==> src/rtl/i2s_pkg.sv <==
`default_nettype none
// ============================================================================
// Module      : i2s_pkg
// Description : Shared constants, sample-pair type and slot-size helper for
//               the I2S transmit controller.
// Revision    : 1.0 - initial release
// ============================================================================
package i2s_pkg;

    localparam int CNT_W        = 11;
    localparam int MAX_SAMPLE_W = 32;

    // Samples are stored left-justified so one type covers any width up to 32
    typedef struct packed {
        logic [MAX_SAMPLE_W-1:0] left;
        logic [MAX_SAMPLE_W-1:0] right;
    } sample_pair_t;

    function automatic int slot_bits(input int div_lrck, input int div_sclk);
        return div_lrck / (2 * div_sclk);
    endfunction

endpackage
`default_nettype wire

==> src/rtl/i2s_tx_ctrl_if.sv <==
`default_nettype none
// ============================================================================
// Module      : i2s_tx_ctrl_if
// Description : Valid/ready sample-pair stream into the I2S transmit controller.
// Revision    : 1.0 - initial release
// ============================================================================
interface i2s_tx_ctrl_if #(
    parameter int SAMPLE_WIDTH = 24
);
    logic                    s_valid;
    logic                    s_ready;
    logic [SAMPLE_WIDTH-1:0] s_left;
    logic [SAMPLE_WIDTH-1:0] s_right;

    modport master (output s_valid, output s_left, output s_right, input  s_ready);
    modport slave  (input  s_valid, input  s_left, input  s_right, output s_ready);
endinterface
`default_nettype wire

==> src/rtl/i2s_frame_timer.sv <==
`default_nettype none
// ============================================================================
// Module      : i2s_frame_timer
// Description : Free-running MCLK frame counter with registered LRCK/SCLK and
//               next-cycle bit-index decode for the serialiser.
// Revision    : 1.0 - initial release
// ============================================================================
module i2s_frame_timer
    import i2s_pkg::*;
#(
    parameter int MCLK_DIV_LRCK = 256,
    parameter int MCLK_DIV_SCLK = 4
) (
    input  wire logic             mclk,
    input  wire logic             arstn,
    output logic                  lrck,
    output logic                  sclk,
    output logic                  frame_last,
    output logic                  bit_load,
    output logic [CNT_W-1:0]      bit_next
);
    localparam logic [CNT_W-1:0] C_LAST       = CNT_W'(MCLK_DIV_LRCK - 1);
    localparam logic [CNT_W-1:0] C_HALF_FRAME = CNT_W'(MCLK_DIV_LRCK / 2);
    localparam logic [CNT_W-1:0] C_DIV_SCLK   = CNT_W'(MCLK_DIV_SCLK);
    localparam logic [CNT_W-1:0] C_HALF_SCLK  = CNT_W'(MCLK_DIV_SCLK / 2);

    logic [CNT_W-1:0] r_mc;
    logic [CNT_W-1:0] w_mc_next;
    logic [CNT_W-1:0] w_phase_next;

    always_comb begin
        w_mc_next    = (r_mc == C_LAST) ? '0 : r_mc + CNT_W'(1);
        w_phase_next = w_mc_next % C_DIV_SCLK;
    end

    assign frame_last = (r_mc == C_LAST);
    assign bit_load   = (w_phase_next == '0);
    assign bit_next   = w_mc_next / C_DIV_SCLK;

    // Pins are decoded from the next count so they line up with r_mc
    always_ff @(posedge mclk or negedge arstn) begin
        if (!arstn) begin
            r_mc <= '0;
            lrck <= 1'b0;
            sclk <= 1'b0;
        end else begin
            r_mc <= w_mc_next;
            lrck <= (w_mc_next >= C_HALF_FRAME);
            sclk <= (w_phase_next >= C_HALF_SCLK);
        end
    end

endmodule
`default_nettype wire

==> src/rtl/i2s_tx_ctrl.sv <==
`default_nettype none
// ============================================================================
// Module      : i2s_tx_ctrl
// Description : Stereo Philips-I2S transmitter: one-deep pair buffer, frame
//               register and MSB-first serialiser. Optional macro
//               I2S_TX_REPEAT_ON_UNDERRUN_EN repeats the last pair on underrun.
// Revision    : 1.0 - initial release
// ============================================================================
module i2s_tx_ctrl
    import i2s_pkg::*;
#(
    parameter int MCLK_DIV_LRCK = 256,
    parameter int MCLK_DIV_SCLK = 4,
    parameter int SAMPLE_WIDTH  = 24
) (
    input  wire logic       mclk,
    input  wire logic       arstn,
    i2s_tx_ctrl_if.slave    s,
    output logic            lrck,
    output logic            sclk,
    output logic            sdata,
    output logic            underrun
);
    localparam int               SLOT    = slot_bits(MCLK_DIV_LRCK, MCLK_DIV_SCLK);
    localparam int               IDX_W   = $clog2(MAX_SAMPLE_W);
    localparam logic [CNT_W-1:0] C_SLOT  = CNT_W'(SLOT);
    localparam logic [CNT_W-1:0] C_SW    = CNT_W'(SAMPLE_WIDTH);
    localparam logic [CNT_W-1:0] C_MAXW  = CNT_W'(MAX_SAMPLE_W);

    logic                w_frame_last;
    logic                w_bit_load;
    logic [CNT_W-1:0]    w_bit_next;
    logic                w_handshake;
    sample_pair_t        w_in_pair;
    logic [CNT_W-1:0]    w_pos;
    logic [MAX_SAMPLE_W-1:0] w_chan;
    logic [IDX_W-1:0]    w_idx;
    logic                w_bit;

    logic                r_buf_full;
    sample_pair_t        r_buf_pair;
    sample_pair_t        r_frame;
    logic                r_sdata;
    logic                r_underrun;

    i2s_frame_timer #(
        .MCLK_DIV_LRCK (MCLK_DIV_LRCK),
        .MCLK_DIV_SCLK (MCLK_DIV_SCLK)
    ) u_timer (
        .mclk       (mclk),
        .arstn      (arstn),
        .lrck       (lrck),
        .sclk       (sclk),
        .frame_last (w_frame_last),
        .bit_load   (w_bit_load),
        .bit_next   (w_bit_next)
    );

    assign s.s_ready   = !r_buf_full;
    assign w_handshake = s.s_valid && !r_buf_full;

    always_comb begin
        w_in_pair.left  = MAX_SAMPLE_W'(s.s_left)  << (MAX_SAMPLE_W - SAMPLE_WIDTH);
        w_in_pair.right = MAX_SAMPLE_W'(s.s_right) << (MAX_SAMPLE_W - SAMPLE_WIDTH);
    end

    // Slot position 0 is the one-bit I2S delay; positions past the sample are padding
    always_comb begin
        w_pos  = w_bit_next;
        w_chan = r_frame.left;
        if (w_bit_next >= C_SLOT) begin
            w_pos  = w_bit_next - C_SLOT;
            w_chan = r_frame.right;
        end
        w_idx = IDX_W'(C_MAXW - w_pos);
        w_bit = 1'b0;
        if ((w_pos != '0) && (w_pos <= C_SW)) begin
            w_bit = w_chan[w_idx];
        end
    end

    always_ff @(posedge mclk or negedge arstn) begin
        if (!arstn) begin
            r_buf_full <= 1'b0;
            r_buf_pair <= '0;
            r_frame    <= '0;
            r_sdata    <= 1'b0;
            r_underrun <= 1'b0;
        end else begin
            r_underrun <= 1'b0;
            if (w_frame_last) begin
                if (r_buf_full) begin
                    r_frame    <= r_buf_pair;
                    r_buf_full <= 1'b0;
                end else if (w_handshake) begin
                    r_frame <= w_in_pair;
                end else begin
                    r_underrun <= 1'b1;
`ifdef I2S_TX_REPEAT_ON_UNDERRUN_EN
                    r_frame <= r_frame;
`else
                    r_frame <= '0;
`endif
                end
            end else if (w_handshake) begin
                r_buf_pair <= w_in_pair;
                r_buf_full <= 1'b1;
            end
            if (w_bit_load) begin
                r_sdata <= w_bit;
            end
        end
    end

    assign sdata    = r_sdata;
    assign underrun = r_underrun;

endmodule
`default_nettype wire

==> src/flat_wrapper.sv <==
// flat-port wrapper written by rule: the top's interface ports become plain ports
module i2s_tx_ctrl_flat import i2s_pkg::*;
#(
    parameter int MCLK_DIV_LRCK = 256,
    parameter int MCLK_DIV_SCLK = 4,
    parameter int SAMPLE_WIDTH  = 24
)
  (mclk, arstn, lrck, sclk, sdata, underrun, s_s_valid, s_s_left, s_s_right, s_s_ready);
  i2s_tx_ctrl_if #(.SAMPLE_WIDTH(SAMPLE_WIDTH)) s_i ();
  input  wire logic mclk;
  input  wire logic arstn;
  output logic lrck;
  output logic sclk;
  output logic sdata;
  output logic underrun;
  input wire logic [$bits(s_i.s_valid)-1:0] s_s_valid;
  input wire logic [$bits(s_i.s_left)-1:0] s_s_left;
  input wire logic [$bits(s_i.s_right)-1:0] s_s_right;
  output wire logic [$bits(s_i.s_ready)-1:0] s_s_ready;
  assign s_i.s_valid = s_s_valid;
  assign s_i.s_left = s_s_left;
  assign s_i.s_right = s_s_right;
  assign s_s_ready = s_i.s_ready;
  i2s_tx_ctrl #(.MCLK_DIV_LRCK(MCLK_DIV_LRCK), .MCLK_DIV_SCLK(MCLK_DIV_SCLK), .SAMPLE_WIDTH(SAMPLE_WIDTH)) u_core (.mclk(mclk), .arstn(arstn), .s(s_i), .lrck(lrck), .sclk(sclk), .sdata(sdata), .underrun(underrun));
endmodule
==> config.mk <==
export PLATFORM = asap7
export DESIGN_NAME = i2s_tx_ctrl_flat
export DESIGN_NICKNAME = d
export VERILOG_FILES = /design/src/rtl/i2s_pkg.sv /design/src/rtl/i2s_tx_ctrl_if.sv /design/src/rtl/i2s_frame_timer.sv /design/src/rtl/i2s_tx_ctrl.sv /design/src/flat_wrapper.sv
export SDC_FILE = /design/constraint.sdc
export NUM_CORES = 1
export LEC_CHECK = 0
export BUFFER_PORTS_ARGS = -buffer_cell BUFx2_ASAP7_75t_R
export CORE_MARGIN = 1.5
export CORE_UTILIZATION = 35
export CORNER = TC
export CTS_CLUSTER_SIZE = 14
export DETAILED_ROUTE_END_ITERATION = 10
export GPL_TIMING_DRIVEN = 0
export PLACE_DENSITY = 0.59
export SYNTH_ARGS = -nofsm -noshare
export SYNTH_HDL_FRONTEND = slang
export SYNTH_HIERARCHICAL = 1
export SYNTH_MINIMUM_KEEP_SIZE = 0
export SYNTH_SLANG_ARGS = --single-unit
export TNS_END_PERCENT = 5
==> constraint.sdc <==
# times in ps, capacitances in fF
create_clock -name mclk -period 690 [get_ports mclk]
set_input_delay 34.5 -clock mclk [delete_from_list [all_inputs] [get_ports mclk]]
set_output_delay 34.5 -clock mclk [all_outputs]
set_load 10 [all_outputs]
-- After elaboration in Yosys (flattened, before gate mapping)
Index checks and enable logic that the tools add are counted.
- add/sub/neg operators: 3
- magnitude comparators: 5
- equality and inequality tests: 1
- mux-type cells: 13
- bitwise gates (word level): 1
- reductions and logical operators: 7
- operators by type and width (kind ; count):
    64-bit two-way mux ; 2
    32-bit two-way mux ; 1
    11-bit two-way mux ; 2
    11-bit by 1-bit adder with 11-bit output, second input constant ; 1
    11-bit by 8-bit equality test with 1-bit output, second input constant ; 1
    11-bit by 8-bit >= comparator with 1-bit output, second input constant ; 1
    11-bit by 5-bit less-or-equal comparator with 1-bit output, second input constant ; 1
    11-bit logical NOT ; 1
    11-bit nonzero test ; 1
    9-bit by 6-bit subtractor with 10-bit output, second input constant ; 1
    9-bit by 6-bit >= comparator with 1-bit output, second input constant ; 1
    1-bit two-way mux ; 7
    5-bit by 6-bit less-than comparator with 1-bit output, second input constant ; 1
    1-bit binary-select mux with 5-bit select ; 1
    1-bit by 5-bit subtractor with 5-bit output, first input constant ; 1
    2-bit >= comparator, second input constant ; 1
    1-bit logical AND ; 2
    2-bit AND reduction ; 1
    2-bit nonzero test ; 1
    1-bit logical NOT ; 1
    1-bit NOT ; 1
- bits in registers: 128
- output and inout port bits: 5
- logic and storage cells: 40

-- Depth between registers and ports, before layout
Gate-level depths: netlist of the first run.
- depth in word-level cells: 8
- depth in mapped cells: 14

-- Hierarchy
The synthesis of the first run kept the hierarchy.
- by module, submodules not included (module ; times used ; cells each ; area an instance (um2) ; seq. area each (um2)):
    i2s_tx_ctrl ; 1 ; 488 ; 76.064 ; 37.529
    i2s_frame_timer ; 1 ; 52 ; 8.384 ; 4.549

-- Worst setup path before layout of the first run
OpenSTA, ideal clock, no wires.
- path kind: register -> register
- from: reg u_core.u_timer.r_mc[0]
- to: reg u_core.r_sdata (netlist: u_core/sdata)
- arrival time: 515.0 ps
- setup slack: 153.7 ps
- cell stages (with the launch flop): 15
- path buffers: 3
- clock period less this slack: 536.3 ps
- path through: DFFASRHQNx1 > OR5x1 > OR4x1 > OR3x1 > XOR2x2 > BUFx2 > OR5x1 > BUFx6f > OR2x2 > BUFx2 > AND2x2 > OA221x2 > AOI22x1 > AO32x1 > AO222x2
- word-level cells in the longest chain between the ends: 8
- RTL lines (element ; RTL line ; source):
    start: declaration ; i2s_frame_timer.sv:27 ; logic [CNT_W-1:0] r_mc;
    start signal: assignment ; i2s_frame_timer.sv:47 ; r_mc <= w_mc_next;
    11-bit by 1-bit adder with 11-bit output or 11-bit by 8-bit equality test with 1-bit output (tied branches) ; i2s_frame_timer.sv:32 ; w_mc_next = (r_mc == C_LAST) ? '0 : r_mc + CNT_W'(1);
    11-bit two-way mux * ; i2s_frame_timer.sv:32 ;
    net u_core.u_timer.w_mc_next[10] ; i2s_frame_timer.sv:28 ; logic [CNT_W-1:0] w_mc_next;
    9-bit by 6-bit >= comparator with 1-bit output ; i2s_tx_ctrl.sv:71 ; if (w_bit_next >= C_SLOT) begin
    11-bit two-way mux ; i2s_tx_ctrl.sv:71 ;
    1-bit by 5-bit subtractor with 5-bit output ; i2s_tx_ctrl.sv:75 ; w_idx = IDX_W'(C_MAXW - w_pos);
    1-bit binary-select mux with 5-bit select ; i2s_tx_ctrl.sv:78 ; w_bit = w_chan[w_idx];
    1-bit two-way mux (implied by the code) ; i2s_tx_ctrl.sv:78 ;
    1-bit two-way mux * ; i2s_tx_ctrl.sv:77 ; if ((w_pos != '0) && (w_pos <= C_SW)) begin
    end signal: assignment ; i2s_tx_ctrl.sv:110 ; r_sdata <= w_bit;
    end: declaration ; i2s_tx_ctrl.sv:43 ; logic r_sdata;
Mark *: on every way through the listed nets, which the timed path passes. The rest lies on a longest branch. The select of a mux whose other input is x is not followed.
A chain may end at the register's enable or synchronous reset.

-- Worst setup path after layout of the first run
- from: reg u_core.u_timer.r_mc[1]
- to: reg u_core.r_sdata (netlist: u_core/sdata)
The elaborated chain is that of the path after synthesis.

==> results.sh, run 1 <==
export IMPL_status="finished, final reports clean"
export IMPL_routed_via_density=6.65
export IMPL_wire_per_inst_um=1.99
export IMPL_grt_pass1_vias=5907
export IMPL_top_layer="M5"
export IMPL_fin_tns_setup_ps=0
export IMPL_avgSynthCellArea_um2=0.156
export IMPL_cts_buffers=9
export IMPL_slew_headroom=0.623
export IMPL_num_antenna_cells=0
export IMPL_finalMaxSlewViolations=0
export IMPL_ys_flop_type="DFFASRHQNx1"
export IMPL_post_route_period_util=0.833
export IMPL_synth_cells=540
export IMPL_routabilityCongestion=0.541
export IMPL_finClkSkew_ps=5.23
export IMPL_start_util=0.354
export IMPL_clkSlewWorstSetupHoldPaths_ps=31
export IMPL_rsz0062_at_grt="no"
export IMPL_port_buffers=55
export IMPL_grt_pass1_wl_um=2940
export IMPL_synth_simple_area_share=0.167
export IMPL_wl_m2_um=718
export IMPL_async_reset_ff_frac=1.00
export IMPL_yosysSeqAreaShare=0.498
export IMPL_die_w_um=18.5
export IMPL_final_common_cell="BUFx2"
export IMPL_synthAdderAreaFrac=0
export IMPL_synth_warnings=34
export IMPL_drive_above_1_share=0.382
export IMPL_arrival_ps=627
export IMPL_fmax_mhz=1740
export IMPL_holdWs_ps=3.31
export IMPL_synth_compound_area_share=0.262
export IMPL_ant_nets=0
export IMPL_route_m3_wl_um=956
export IMPL_synth_seq_cells=111
export IMPL_final_area_um2=106
export IMPL_grt_remaining_overflow=0
export IMPL_firstDrtPassIters=3
export IMPL_period_needed_ps=575
export IMPL_m4_length_um=114
export IMPL_std_cell_rows=57
export IMPL_cts_tree="built"
export IMPL_drc_errors=0
export IMPL_cp_required_ps=742
export IMPL_die_h_um=18.5
export IMPL_tightestPinTransition_ps=121
export IMPL_crit_path_start_kind="flop"
export IMPL_syn_to_final_growth_pct=26.0
export IMPL_yosysUniqueCellTypes=36
export IMPL_hpwlAfterDp_um=1390
export IMPL_stdcell_count=933
export IMPL_synth_comb_area_leader="compound AO/OA/AOI/OAI gates"
export IMPL_synth_area_um2=84.4
export IMPL_final_cell_mix="BUFx2 (197), DFFASRHQNx1 (111), TIEHIx1 (111)"
export IMPL_clk_latency_ps=68
export IMPL_io_pins=56
export IMPL_maxCapViolations=0
export IMPL_hold_violations=0
export IMPL_vias=6207
export IMPL_setup_viol=0
export IMPL_core_area_um2=239
export IMPL_fillers=1217
export IMPL_worstSetupPathType="flop to flop"
export IMPL_endpoint_kind="flop"
export IMPL_dp_cells=821
export IMPL_die_area_um2=343
export IMPL_cts_max_path_buffers=2
export IMPL_leakagePower_nw=90.7
export IMPL_irDropWorstVdd_uv=1370
export IMPL_hp_class="input port to flop"
export IMPL_drt_iter0_markers=106
export IMPL_routed_wl_um=1860
export IMPL_htreeDepth=3
export IMPL_synth_xor_area_share=0.0152
export IMPL_power_density_mw_per_mm2=2800
export IMPL_track_usage=0.0657
export IMPL_place_area_um2=97.5
export IMPL_root_buffer="BUFx4"
export IMPL_cts_sinks=111
export IMPL_grt_max_degree=45
export IMPL_cp_max_fo=10
export IMPL_nets=865
## layer usage
layer / up-vias / global-route usage
M1: 2315 / -
M2: 3558 / 0.150
M3: 284 / 0.136
M4: 50 / 0.0108
M5: 0 / 0.0232
M6: 0 / 0
M7: - / 0
## power by group
part           total [W]  switching (W)  internal [W]
clock           0.000111      0.0000633     0.0000477
sequential      0.000156   0.0000000246      0.000156
combinational  0.0000311      0.0000164     0.0000146
## final cells by class
type                            count  area (um^2)  share of cell area
Multi-Input combinational cell    360         37.5               0.352
Clock inverter                      3        0.262             0.00247
Buffer                             52         4.16              0.0390
Sequential cell                   111         42.1               0.395
Tie cell                          113         4.94              0.0464
Timing Repair Buffer              153         11.9               0.112
Inverter                           14        0.612             0.00575
Tap cell                          114         3.32              0.0312
Clock buffer                       13         1.68              0.0158
## registers in the layout (all words and copies together) (netlist names)
signal and count:
u_core/sdata 1, u_core/r_frame 48, u_core/u_timer/r_mc 11, u_core/underrun 1
u_core/u_timer/lrck 1, u_core/r_buf_pair 48, u_core/r_buf_full 1
## kinds of logic after synthesis
group | Yosys count
other | 3
DFF | 111
and+or+nand+nor | 155
buffers and inverters | 66
xor gates and xnor gates | 8
AOI/OAI and AO/OA | 197
## repair_timing
item                      4_1_cts  5_1_grt
gates resized for setup         0        0
hold buffers                   80       16
hold endpoints to repair       76       16
setup buffers                   0        0
## synth_stat cells (2+ instances only)
library cell | instances | area share
AND2x2 | 10 | 0.010
AND3x1 | 7 | 0.0073
AND4x1 | 6 | 0.0073
AO211x2 | 2 | 0.0055
AO21x1 | 62 | 0.064
AO32x1 | 2 | 0.0028
AOI211x1 | 4 | 0.0083
AOI21x1 | 52 | 0.072
AOI22x1 | 2 | 0.0035
BUFx2 | 47 | 0.041
DFFASRHQNx1 | 111 | 0.50
INVx1 | 14 | 0.0073
NAND2x1 | 53 | 0.055
NOR2x1 | 52 | 0.054
NOR3x1 | 2 | 0.0038
OA211x2 | 53 | 0.073
OA21x2 | 9 | 0.011
OA221x2 | 4 | 0.011
OAI21x1 | 5 | 0.0069
OR2x2 | 3 | 0.0031
OR3x1 | 12 | 0.012
OR4x1 | 6 | 0.0073
OR5x1 | 2 | 0.0028
TIEHIx1 | 2 | 0.0010
XOR2x2 | 7 | 0.013
## worst max-delay path, cell delays in order, from the launching register on
cell         delay (ps)
DFFASRHQNx1          80
OR5x1                68
OR4x1                60
OR3x1                43
XOR2x2               31
BUFx2                22
OR5x1                43
BUFx6f               24
OR2x2                24
BUFx2                31
AND2x2               28
OA221x2              33
AOI22x1              16
AO32x1               26
AO222x2              25
## path summary, 6_finish.rpt
path,slack (ps),end,from,depth (start not counted)
setup reg to reg,115,u_core/sdata,u_core/u_timer/r_mc[1],14
setup / recovery,115,u_core/sdata,u_core/u_timer/r_mc[1],14
hold reg to reg,56,u_core/r_frame[56],u_core/r_frame[56],1
max in group asynchronous,608,u_core/r_frame[43],arstn,5
min in group asynchronous,12,u_core/r_frame[61],arstn,4
hold / removal,3,u_core/r_buf_full,s_s_valid,4
## through the flow
step | utilization | power [W] | setup slack (ps)
final | 0.446 | 0.000298 | 115
after global placement | 0.405 | 0.000182 | 128
after CTS | 0.441 | 0.000298 | 118
after floorplan | - | 0.000170 | 154
after global routing | 0.446 | 0.000306 | 100
after detailed placement | 0.409 | 0.000183 | 127
Power figures use the tool's default switching activity.
==> inputs of run 2 (changes only) <==
Settings changed: ABC_AREA from default to 1, PLACE_DENSITY 0.59 to 0.58.
Clock period 690 ps to 540 ps, I/O delays scaled along.
==> run 2 against run 1 <==
First-iteration DRC count up 25%. Total power is 31% higher. Register-to-register slack worse by 11 ps. Wire length up 11%. Hold slack better by 1.2 ps. Die area increased by 7.9%. Maximum frequency up 32%. Synthesized area grew 9.5%. Critical path type unchanged. Largest power group unchanged. Highest routed layer unchanged.
==> results.sh, run 2 <==
export IMPL_status="finished, final reports clean"
export IMPL_cp_max_fo=10
export IMPL_hold_end="u_core/r_buf_pair[61]"
export IMPL_slew_headroom=0.574
export IMPL_multi_input_area_um2=40.4
export IMPL_final_common_cell="BUFx2"
export IMPL_crit_path_start_kind="flop"
export IMPL_synth_warnings=34
export IMPL_hold_depth=4
export IMPL_tightestPinTransition_ps=136
export IMPL_yosysSeqAreaShare=0.455
export IMPL_drive_above_1_share=0.298
export IMPL_final_cell_mix="BUFx2 (158), INVx1 (117), DFFASRHQNx1 (111), TIEHIx1 (111), AO21x1 (81)"
export IMPL_synth_xor_area_share=0.0173
export IMPL_async_reset_ff_frac=1.00
export IMPL_yosysUniqueCellTypes=31
export IMPL_root_buffer="BUFx4"
export IMPL_track_usage=0.0679
export IMPL_min_from="s_s_left[21]"
export IMPL_synth_simple_area_share=0.178
export IMPL_post_route_period_util=0.807
export IMPL_cp_required_ps=591
export IMPL_synthTopCellsByArea="DFFASRHQNx1 (46%), AO21x1 (7.7%), INVx1 (5.5%), NOR2x1 (5.0%), BUFx2 (3.9%)"
export IMPL_dp_cells=964
export IMPL_drc_errors=0
export IMPL_synth_seq_cells=111
export IMPL_irDropWorstVdd_uv=1340
export IMPL_ys_flop_type="DFFASRHQNx1"
export IMPL_use_m4=0.0109
export IMPL_grt_pass1_vias=6101
export IMPL_syn_to_final_growth_pct=20.4
export IMPL_routed_wl_um=2060
export IMPL_synthAdderAreaFrac=0
export IMPL_io_pins=56
export IMPL_clkSlewWorstSetupHoldPaths_ps=33
export IMPL_hp_class="input port to flop"
export IMPL_cp_slowest_cell="DFFASRHQNx1"
export IMPL_finClkSkew_ps=5.27
export IMPL_vias=6631
export IMPL_ff_latch_area_um2=42.1
export IMPL_cts_resized_gates=0
export IMPL_cts_setup_buffers=0
export IMPL_path_cells="NOR2x2 > NAND2x2 > NOR2x2 > NAND3x1 > NAND2x2 > BUFx2 > NOR2x2 > NAND2x1 > NOR2x1 > BUFx4f > OAI21x1 > OAI21x1 > NOR2x1 > NAND2x1 > NAND2x1 > AOI21x1 > AOI21x1 > OAI21x1"
export IMPL_synth_comb_area_leader="compound AO/OA/AOI/OAI gates"
export IMPL_cts_buffers=9
export IMPL_die_area_um2=371
export IMPL_synth_top_area_frac=0.455
export IMPL_timing_rr_start="u_core/u_timer/r_mc[1]"
export IMPL_stdcell_count=1034
export IMPL_cts_tree="built"
export IMPL_critical_path_max_stage_delay_ps=83
export IMPL_place_area_um2=106
export IMPL_hpwlAfterDp_um=1530
export IMPL_finalMaxSlewViolations=0
export IMPL_wire_per_inst_um=1.99
export IMPL_place_ws_ps=104
export IMPL_drt_iter0_markers=132
export IMPL_avgSynthCellArea_um2=0.136
export IMPL_nets=962
export IMPL_firstDrtPassIters=4
export IMPL_clk_latency_ps=69
export IMPL_yosys_cell_count_top_type="INVx1"
export IMPL_htreeDepth=3
export IMPL_arrival_ps=487
export IMPL_use_m3=0.137
export IMPL_period_needed_ps=436
export IMPL_synth_area_um2=92.5
export IMPL_fin_ws_ps=104
export IMPL_fin_tns_setup_ps=0
export IMPL_finalCoreUtilization=0.431
export IMPL_fillers=1429
export IMPL_final_area_um2=111
export IMPL_yosysTopAreaCell="DFFASRHQNx1"
export IMPL_grt_pass1_wl_um=3170
export IMPL_die_h_um=19.3
export IMPL_fmax_mhz=2300
export IMPL_hold_violations=0
export IMPL_r2r_setup_slack_ps=104
export IMPL_synth_compound_area_share=0.242
export IMPL_grt_max_degree=44
export IMPL_grt_busiest_layer="M2"
export IMPL_grt_remaining_overflow=0
export IMPL_power_density_mw_per_mm2=3510
export IMPL_cts_max_path_buffers=2
export IMPL_port_buffers=55
export IMPL_grt_util_m2=0.162
export IMPL_core_area_um2=258
export IMPL_leakagePower_nw=87.9
export IMPL_routed_via_density=6.41
export IMPL_synth_cells=679
export IMPL_setup_viol=0
export IMPL_worstSetupPathType="flop to flop"
export IMPL_maxCapViolations=0
export IMPL_cts_sinks=111
export IMPL_ant_nets=0
export IMPL_cts_hold_buf=51
export IMPL_start_util=0.358
export IMPL_die_w_um=19.3
export IMPL_synth_common_cells="INVx1 (117), DFFASRHQNx1 (111), AO21x1 (81)"
export IMPL_num_antenna_cells=0
export IMPL_reg2reg_to="u_core/sdata"
export IMPL_largestRegisters="u_core/r_buf_pair: 48 flops, u_core/r_frame: 48 flops, u_core/u_timer/r_mc: 11 flops"
export IMPL_rsz0062_at_grt="no"
export IMPL_endpoint_kind="flop"
export IMPL_routabilityCongestion=0.538
export IMPL_std_cell_rows=59
export IMPL_rr_worst_depth=18
==> run 2: cell count changes after synthesis, sizes merged, moves of 21 or more <==
cell   delta
OA211    -53
AOI21    -34
AOI22    +22
OA22     +22
NAND2    -29
OA21     +21
INV     +107
OAI21    +22
==> run 2: worst max-delay path by stage <==
stage                         endpoint  cells after the start              startpoint
after floorplan           u_core/sdata                     18  u_core/u_timer/r_mc[1]
after global placement    u_core/sdata                     18  u_core/u_timer/r_mc[1]
after detailed placement  u_core/sdata                     18  u_core/u_timer/r_mc[1]
after CTS                 u_core/sdata                     18  u_core/u_timer/r_mc[1]
after global routing      u_core/sdata                     18  u_core/u_timer/r_mc[1]
final                     u_core/sdata                     18  u_core/u_timer/r_mc[1]
==> run 2: logic make-up after synthesis <==
logic type | count (synthesis)
AND/OR/NAND/NOR | 173
XOR/XNOR | 10
other | 3
flip-flops | 111
AO/OA/AOI/OAI | 204
buffers and inverters | 178
==> run 2: critical path, delay by kind of cell, from the launching register on <==
family                 cells  cell delay (ps)
flip-flops                 1               83
AND/OR/NAND/NOR           11              204
buffers and inverters      2               57
AO/OA/AOI/OAI              5               70
==> run 2: layer usage <==
metal / routed length (um) / vias to the layer above
M7: 0 / -
M6: 0 / 0
M5: 71 / 0
M4: 119 / 57
M3: 1010 / 290
M2: 853 / 3722
M1: - / 2562
==> run 2: final cells by class <==
type                       count  share of cell area
buffer                        57              0.0401
clock buffer                  11              0.0119
clock inverter                 5             0.00419
inverter                     121              0.0483
multi-input combinational    387               0.363
sequential                   111               0.378
tap                          118              0.0309
tie                          113              0.0444
timing repair buffer         111              0.0794
==> run 2: report_power, final <==
part	switching, W	internal (W)	total, W
logic	0.0000334	0.0000256	0.0000591
registers	0.00000586	0.000190	0.000196
clock network	0.0000851	0.0000509	0.000136
==> run 2: per-stage QoR <==
| step | hold slack (ps) | total power, W |
|---|---|---|
| floorplan | 5.84 | 0.000236 |
| global placement | 60.4 | 0.000253 |
| detailed placement | 45.9 | 0.000255 |
| CTS | 1.12 | 0.000393 |
| global route | 0.146 | 0.000404 |
| finish | 4.53 | 0.000391 |
